$ cat src/rtl/ndn_pkg.sv
// Shared types and constants for the NDN router PIT/FIB stages.
// Provides widths, the PIT FSM state enum and the PIT entry record.
package ndn_pkg;
    localparam int PREFIX_W   = 64;
    localparam int LEN_W      = 6;
    localparam int DATA_BYTES = 1024;
    localparam int PIT_FACES  = 4;

    typedef enum logic [2:0] {
        S_IDLE,
        S_INT_LOOKUP,
        S_INT_FWD,
        S_DATA_LOOKUP,
        S_DATA_XFER
    } pit_state_t;

    typedef struct packed {
        logic                 valid;
        logic [PREFIX_W-1:0]  prefix;
        logic [LEN_W-1:0]     len;
        logic [PIT_FACES-1:0] faces;
    } pit_entry_t;
endpackage

$ cat src/rtl/pit_match.sv
// Parallel PIT comparator: finds the lowest matching entry and the
// lowest free entry. Ports: entries, key_prefix/key_len, use_len
// (interest compare includes len), hit/hit_idx, free/free_idx.
module pit_match
    import ndn_pkg::*;
#(
    parameter int NUM_ENTRIES = 16,
    localparam int IDX_W      = $clog2(NUM_ENTRIES)
) (
    input  pit_entry_t [NUM_ENTRIES-1:0] entries,
    input  logic [PREFIX_W-1:0]          key_prefix,
    input  logic [LEN_W-1:0]             key_len,
    input  logic                         use_len,
    output logic                         hit,
    output logic [IDX_W-1:0]             hit_idx,
    output logic                         free,
    output logic [IDX_W-1:0]             free_idx
);
    // Scan downwards so the lowest index is the one left standing.
    always_comb begin
        hit      = 1'b0;
        hit_idx  = '0;
        free     = 1'b0;
        free_idx = '0;
        for (int i = NUM_ENTRIES - 1; i >= 0; i--) begin
            if (entries[i].valid &&
                entries[i].prefix == key_prefix &&
                (!use_len || entries[i].len == key_len)) begin
                hit     = 1'b1;
                hit_idx = IDX_W'(i);
            end
            if (!entries[i].valid) begin
                free     = 1'b1;
                free_idx = IDX_W'(i);
            end
        end
    end
endmodule

$ cat src/rtl/pit_table.sv
// Pending Interest Table: records/aggregates interests, forwards new
// prefixes to the FIB, grants data queries and streams the payload.
// Ports: int_* interest in, fib_* FIB side, data_out* payload out,
// int_aggregated/int_dropped pulses, occupancy = valid entry count.
module pit_table
    import ndn_pkg::*;
#(
    parameter int NUM_ENTRIES = 16,
    parameter int NUM_FACES   = PIT_FACES,
    parameter int FACE_W      = $clog2(NUM_FACES),
    localparam int OCC_W      = $clog2(NUM_ENTRIES + 1)
) (
    input  logic                 clk,
    input  logic                 rst,
    input  logic                 int_valid,
    output logic                 int_ready,
    input  logic [PREFIX_W-1:0]  int_prefix,
    input  logic [LEN_W-1:0]     int_len,
    input  logic [FACE_W-1:0]    int_face,
    output logic                 fib_req,
    output logic [PREFIX_W-1:0]  fib_prefix,
    output logic [LEN_W-1:0]     fib_len,
    input  logic                 fib_data_req,
    input  logic [PREFIX_W-1:0]  fib_data_prefix,
    output logic                 fib_rejected,
    output logic                 fib_start_send,
    input  logic [7:0]           fib_data,
    output logic [7:0]           data_out,
    output logic                 data_out_valid,
    output logic                 data_out_last,
    output logic [NUM_FACES-1:0] data_out_faces,
    output logic                 int_aggregated,
    output logic                 int_dropped,
    output logic [OCC_W-1:0]     occupancy
);
    localparam int IDX_W = $clog2(NUM_ENTRIES);
    localparam int CNT_W = $clog2(DATA_BYTES);
    localparam logic [CNT_W-1:0] LAST = CNT_W'(DATA_BYTES - 1);

    pit_state_t state, next;
    pit_entry_t [NUM_ENTRIES-1:0] tbl;

    logic [PREFIX_W-1:0]  ik_prefix;
    logic [LEN_W-1:0]     ik_len;
    logic [FACE_W-1:0]    ik_face;
    logic [PIT_FACES-1:0] onehot;

    logic             c_hit, c_free;
    logic [IDX_W-1:0] c_hit_idx, c_free_idx;
    logic             m_hit, m_free;
    logic [IDX_W-1:0] m_hit_idx, m_free_idx;

    logic [IDX_W-1:0] xfer_idx;
    logic [CNT_W-1:0] cnt;
    // Low during the grant cycle: the first byte arrives one cycle later.
    logic             xfer_run;

    logic [PREFIX_W-1:0] key_prefix;
    logic                use_len;

    // Only evaluated in IDLE; a pending data query owns the comparator.
    assign key_prefix = fib_data_req ? fib_data_prefix : int_prefix;
    assign use_len    = !fib_data_req;
    assign onehot     = PIT_FACES'(1) << ik_face;
    assign int_ready  = (state == S_IDLE) && !fib_data_req && !rst;

    pit_match #(.NUM_ENTRIES(NUM_ENTRIES)) u_match (
        .entries    (tbl),
        .key_prefix (key_prefix),
        .key_len    (int_len),
        .use_len    (use_len),
        .hit        (c_hit),
        .hit_idx    (c_hit_idx),
        .free       (c_free),
        .free_idx   (c_free_idx)
    );

    always_ff @(posedge clk or posedge rst) begin
        if (rst) state <= S_IDLE;
        else     state <= next;
    end

    always_comb begin
        next = state;
        unique case (state)
            S_IDLE: begin
                if (fib_data_req)   next = S_DATA_LOOKUP;
                else if (int_valid) next = S_INT_LOOKUP;
            end
            S_INT_LOOKUP: begin
                if (!m_hit && m_free) next = S_INT_FWD;
                else                  next = S_IDLE;
            end
            S_INT_FWD:     next = S_IDLE;
            S_DATA_LOOKUP: next = m_hit ? S_DATA_XFER : S_IDLE;
            S_DATA_XFER: begin
                if (xfer_run && cnt == LAST) next = S_IDLE;
            end
            default:       next = S_IDLE;
        endcase
    end

    always_ff @(posedge clk or posedge rst) begin
        if (rst) begin
            tbl            <= '0;
            ik_prefix      <= '0;
            ik_len         <= '0;
            ik_face        <= '0;
            m_hit          <= 1'b0;
            m_free         <= 1'b0;
            m_hit_idx      <= '0;
            m_free_idx     <= '0;
            xfer_idx       <= '0;
            cnt            <= '0;
            xfer_run       <= 1'b0;
            fib_req        <= 1'b0;
            fib_prefix     <= '0;
            fib_len        <= '0;
            fib_rejected   <= 1'b0;
            fib_start_send <= 1'b0;
            data_out       <= '0;
            data_out_valid <= 1'b0;
            data_out_last  <= 1'b0;
            data_out_faces <= '0;
            int_aggregated <= 1'b0;
            int_dropped    <= 1'b0;
            occupancy      <= '0;
        end else begin
            fib_req        <= 1'b0;
            fib_rejected   <= 1'b0;
            fib_start_send <= 1'b0;
            data_out_valid <= 1'b0;
            data_out_last  <= 1'b0;
            int_aggregated <= 1'b0;
            int_dropped    <= 1'b0;
            unique case (state)
                S_IDLE: begin
                    m_hit      <= c_hit;
                    m_free     <= c_free;
                    m_hit_idx  <= c_hit_idx;
                    m_free_idx <= c_free_idx;
                    if (!fib_data_req && int_valid) begin
                        ik_prefix <= int_prefix;
                        ik_len    <= int_len;
                        ik_face   <= int_face;
                    end
                end
                S_INT_LOOKUP: begin
                    if (m_hit) begin
                        tbl[m_hit_idx].faces <= tbl[m_hit_idx].faces | onehot;
                        int_aggregated <= 1'b1;
                    end else if (m_free) begin
                        tbl[m_free_idx].valid  <= 1'b1;
                        tbl[m_free_idx].prefix <= ik_prefix;
                        tbl[m_free_idx].len    <= ik_len;
                        tbl[m_free_idx].faces  <= onehot;
                        occupancy <= occupancy + OCC_W'(1);
                    end else begin
                        int_dropped <= 1'b1;
                    end
                end
                S_INT_FWD: begin
                    fib_req    <= 1'b1;
                    fib_prefix <= ik_prefix;
                    fib_len    <= ik_len;
                end
                S_DATA_LOOKUP: begin
                    if (m_hit) begin
                        fib_start_send <= 1'b1;
                        data_out_faces <= tbl[m_hit_idx].faces;
                        xfer_idx       <= m_hit_idx;
                        cnt            <= '0;
                        xfer_run       <= 1'b0;
                    end else begin
                        fib_rejected <= 1'b1;
                    end
                end
                S_DATA_XFER: begin
                    if (!xfer_run) begin
                        xfer_run <= 1'b1;
                    end else begin
                        data_out       <= fib_data;
                        data_out_valid <= 1'b1;
                        data_out_last  <= (cnt == LAST);
                        cnt            <= cnt + CNT_W'(1);
                        if (cnt == LAST) begin
                            tbl[xfer_idx].valid <= 1'b0;
                            xfer_run <= 1'b0;
                            if (occupancy != '0)
                                occupancy <= occupancy - OCC_W'(1);
                        end
                    end
                end
                default: ;
            endcase
        end
    end
endmodule

$ cat config.mk
export PLATFORM = asap7
export DESIGN_NAME = pit_table
export DESIGN_NICKNAME = d
export VERILOG_FILES = /design/src/rtl/ndn_pkg.sv /design/src/rtl/pit_match.sv /design/src/rtl/pit_table.sv
export SDC_FILE = /design/constraint.sdc
export NUM_CORES = 2
export LEC_CHECK = 0
export BUFFER_PORTS_ARGS = -buffer_cell BUFx4_ASAP7_75t_R
export CORE_MARGIN = 1.5
export CORE_UTILIZATION = 63
export CORNER = BC
export DETAILED_ROUTE_END_ITERATION = 16
export PLACE_DENSITY = 0.9
export SLEW_MARGIN = 20
export SYNTH_ARGS = -nofsm -noshare
export SYNTH_HDL_FRONTEND = slang
export SYNTH_SLANG_ARGS = --single-unit
$ cat constraint.sdc
# times in ps, capacitances in fF
create_clock -name clk -period 3350 [get_ports clk]
set_input_delay 0 -clock clk [delete_from_list [all_inputs] [get_ports clk]]
set_output_delay 0 -clock clk [all_outputs]
set_load 1 [all_outputs]
==> results.toml <==
[timing]
setup_slack_ps = 2639
tns_ps = 0
fin_crit_sh = 0.2123
fin_skew_ps = 11.78
drv_slew = 58
relSlewSlack = -0.2435
finalHoldViolations = 0
timing.hold.ws_ps = 8.809
max_freq_mhz = 1406
tightest_slew_ps = 397.9
finalSetupViolations = 0
rsz0062_at_grt = "false"
min_period_ps = 711.3

[power_and_ir_drop]
p_per_area_nw_per_um2 = 1795
power_mw = 2.268
p_leak_nw = 604.2
irDropWorstVdd_uv = 968.2

[logic_synthesis]
synth_simple_gate_area_frac = 0.1668
avgSynthCellArea_um2 = 0.1542
synth_compound_area_frac = 0.2402
synth_area_um2 = 1134
synth_cell_type_count = 44
async_reset_ff_frac = 1.000
synthXorXnorAreaFrac = 0.06287
synth_seq_area_share = 0.4659
synth_top_area_share = 0.4659
synth_fa_ha_area_frac = 0
yosys_warnings = 1
syn_inst = 7358
synth_comb_area_leader = "compound AO/OA/AOI/OAI gates"
ys_ff_latch = 1394
synth_area_leader_cell = "DFFASRHQNx1"
ys_top_cells_by_area = "DFFASRHQNx1, AOI21x1, AND3x1"
dominantRegCellSynth = "DFFASRHQNx1"

[grt]
grt_first_pass_wirelength_mm = 57.10
grt_util_all_layers = 0.2378
grt-ovfl-total = 0
grt_max_degree = 142
grt_pass1_vias = 78718

[layout]
regArea_um2 = 528.4
fin_area_um2 = 1263
final_util = 0.7075
multi_input_area_um2 = 534.2
fillers = 6951
area_delta_synth_final_pct = 11.37
layout.nets = 9174
stdcell_count = 9473
drive_gt1_frac = 0.2443
n_antenna_cell = 0

[floorplan]
core_um2 = 1785
die-area_um2 = 2064
ios = 243
rows = 156
die_h_um = 45.43
die_w_um = 45.43
start_util = 0.6353

[detailed_routing]
wl_per_cell_um = 4.496
dr.pass1.iters = 7
drt_iter0_drc = 4314
wl_mm = 42.59
viasPerCell = 10.02
vias = 94944
drc = 0
ant_nets = 0

[placement]
place_ws_ps = 2803
gp_congestion = 0.6878
port_buffers = 242
place_area_um2 = 1190
place_inst = 8790
hpwlAfterDp_mm = 24.22

[critical_path]
required_ps = 3426
rr_worst_depth = 10
critPathKind = "flip-flop to flip-flop"
slowest_delay_ps = 103
worstPathMaxFanout = 89
cp.arrival_ps = 787
path_buf_inv = 6
worst_setup_path_start_kind = "flip-flop"
path_cells = "INVx1 -> OR3x1 -> AOI21x1 -> BUFx6f -> BUFx6f -> BUFx3 -> BUFx3 -> NAND2x2 -> BUFx3 -> AOI21x1"
cpMostUsedCell = "BUFx3"
worstSetupPathDepth = 10
crit_slowest_cell = "NAND2x2"
critical_path.top_delay_family = "buffers and inverters"
worst_setup_path_end_kind = "flip-flop"

[min_path]
hp-class = "input port to flip-flop"
holdPathStages = 6

[outcome]
violations = "capacitance limit, slew limit"
status = "finished with violations"

[clock_network]
clk_pin_slew_worst_paths_ps = 15
cts_made_buffers = 71
cts_tree = "done"
postCtsSetupBuffers = 0
insertion_delay_ps = 90
clkSinkCount = 1394
clockRootBuffer = "BUFx8"
cts_buffer_depth = 3
cts_resized = 0
htreeDepth = 3

[flow_run]
cap_violations = 1
==> cell usage in the layout, fill, tap and decap left out, types with 4 or more instances in the layout <==
master       netlist  final
OAI22x1          251    251
BUFx2            641    555
OR3x1             73     72
OR4x1            260    260
INVx3              1      6
BUFx12             0     11
AND2x2           303    303
AO21x2             9      9
AOI21x1         1035   1035
BUFx6f            15     18
DFFASRHQNx1     1394   1394
BUFx4              0    242
OA22x2             4      4
AO221x1           62     62
BUFx16f            0     75
NAND2x1          354    340
AND3x1           889    882
INVx1            407    406
OA211x2           35     35
BUFx3             58    109
AO222x2            4      4
OR2x2             15     15
AND4x1            11     11
INVx4              0      4
OA21x2           327    327
AND3x2             0      6
TIEHIx1            1   1394
NAND2x2            2     16
OR5x1             75     75
AO22x1           293    293
OAI21x1           46     46
XNOR2x2          426    426
BUFx8              0     26
XNOR2x1            7      7
AO32x1            24     24
XOR2x2            11     11
AO21x1           203    203
NOR2x1            94     94
==> timing repair <==
| item | in CTS | in global routing |
|---|---|---|
| endpoints found under the hold margin | 173 | 0 |
| setup endpoints to repair | 0 | 0 |
| hold buffers | 541 | 0 |
==> final timing paths <==
kind	to	start	slack, ps
max	tbl[863]$_DFFE_PP0P_	state[2]$_DFFE_PP0P_	2639
min	ik_len[4]$_DFFE_PP0P_	int_len[4]	9
max reg2reg	tbl[863]$_DFFE_PP0P_	state[2]$_DFFE_PP0P_	2639
min reg2reg	tbl[901]$_DFFE_PP0P_	tbl[901]$_DFFE_PP0P_	39
max in group asynchronous	tbl[379]$_DFFE_PP0P_	rst	2993
min in group asynchronous	ik_prefix[47]$_DFFE_PP0P_	rst	11
==> layout make-up <==
cell class	instances	share of cell area
sequential	1394	0.4183
inverter	408	0.01417
tie	1394	0.04827
clock buffer	116	0.02301
clock inverter	13	0.001016
multi-input combinational	4834	0.4228
timing repair buffer	923	0.06335
tap	391	0.009025
==> worst min-delay path: cells and delay by family <==
| kind | cells | cell delay (ps) |
|---|---|---|
| buf+inv | 5 | 88 |
| compound gates | 1 | 16 |
==> flip-flops by register name, indices dropped and copies added (netlist names), 5 cells and up <==
name / count
ik_len: 6
ik_prefix: 64
fib_prefix: 64
occupancy: 5
cnt: 10
data_out: 8
tbl: 1200
fib_len: 6
==> synthesized netlist by cell type, types with 62 or more instances <==
cell type,count
AND3x1,889
AOI21x1,1035
AO22x1,293
OR5x1,75
NOR2x1,94
OR4x1,260
INVx1,407
BUFx2,641
DFFASRHQNx1,1394
AND2x2,303
AO221x1,62
OR3x1,73
XNOR2x2,426
OAI22x1,251
NAND2x1,354
OA21x2,327
AO21x1,203
==> power by group <==
part | internal [mW] | switching (mW) | total (mW) | leakage, nW
clock network | 0.244 | 0.233 | 0.476 | 29.4
registers | 0.676 | 0.299 | 0.975 | 150
logic | 0.373 | 0.442 | 0.816 | 425
==> logic make-up after synthesis <==
kind of cell	after synthesis
AND/OR/NAND/NOR	2085
other	1
buffers and inverters	1129
XOR/XNOR	444
flip-flops	1394
AO/OA/AOI/OAI	2305
==> layer usage <==
| layer | vias up | GRT usage | routed length [um] |
|---|---|---|---|
| M1 | 27764 | - | - |
| M2 | 48154 | 0.4386 | 8173 |
| M3 | 15361 | 0.4464 | 18920 |
| M4 | 3206 | 0.1691 | 10750 |
| M5 | 424 | 0.1357 | 4228 |
| M6 | 35 | 0.00005937 | 460 |
| M7 | - | 0.0009368 | 51 |
No activity file was read; power rests on OpenSTA's default activity.
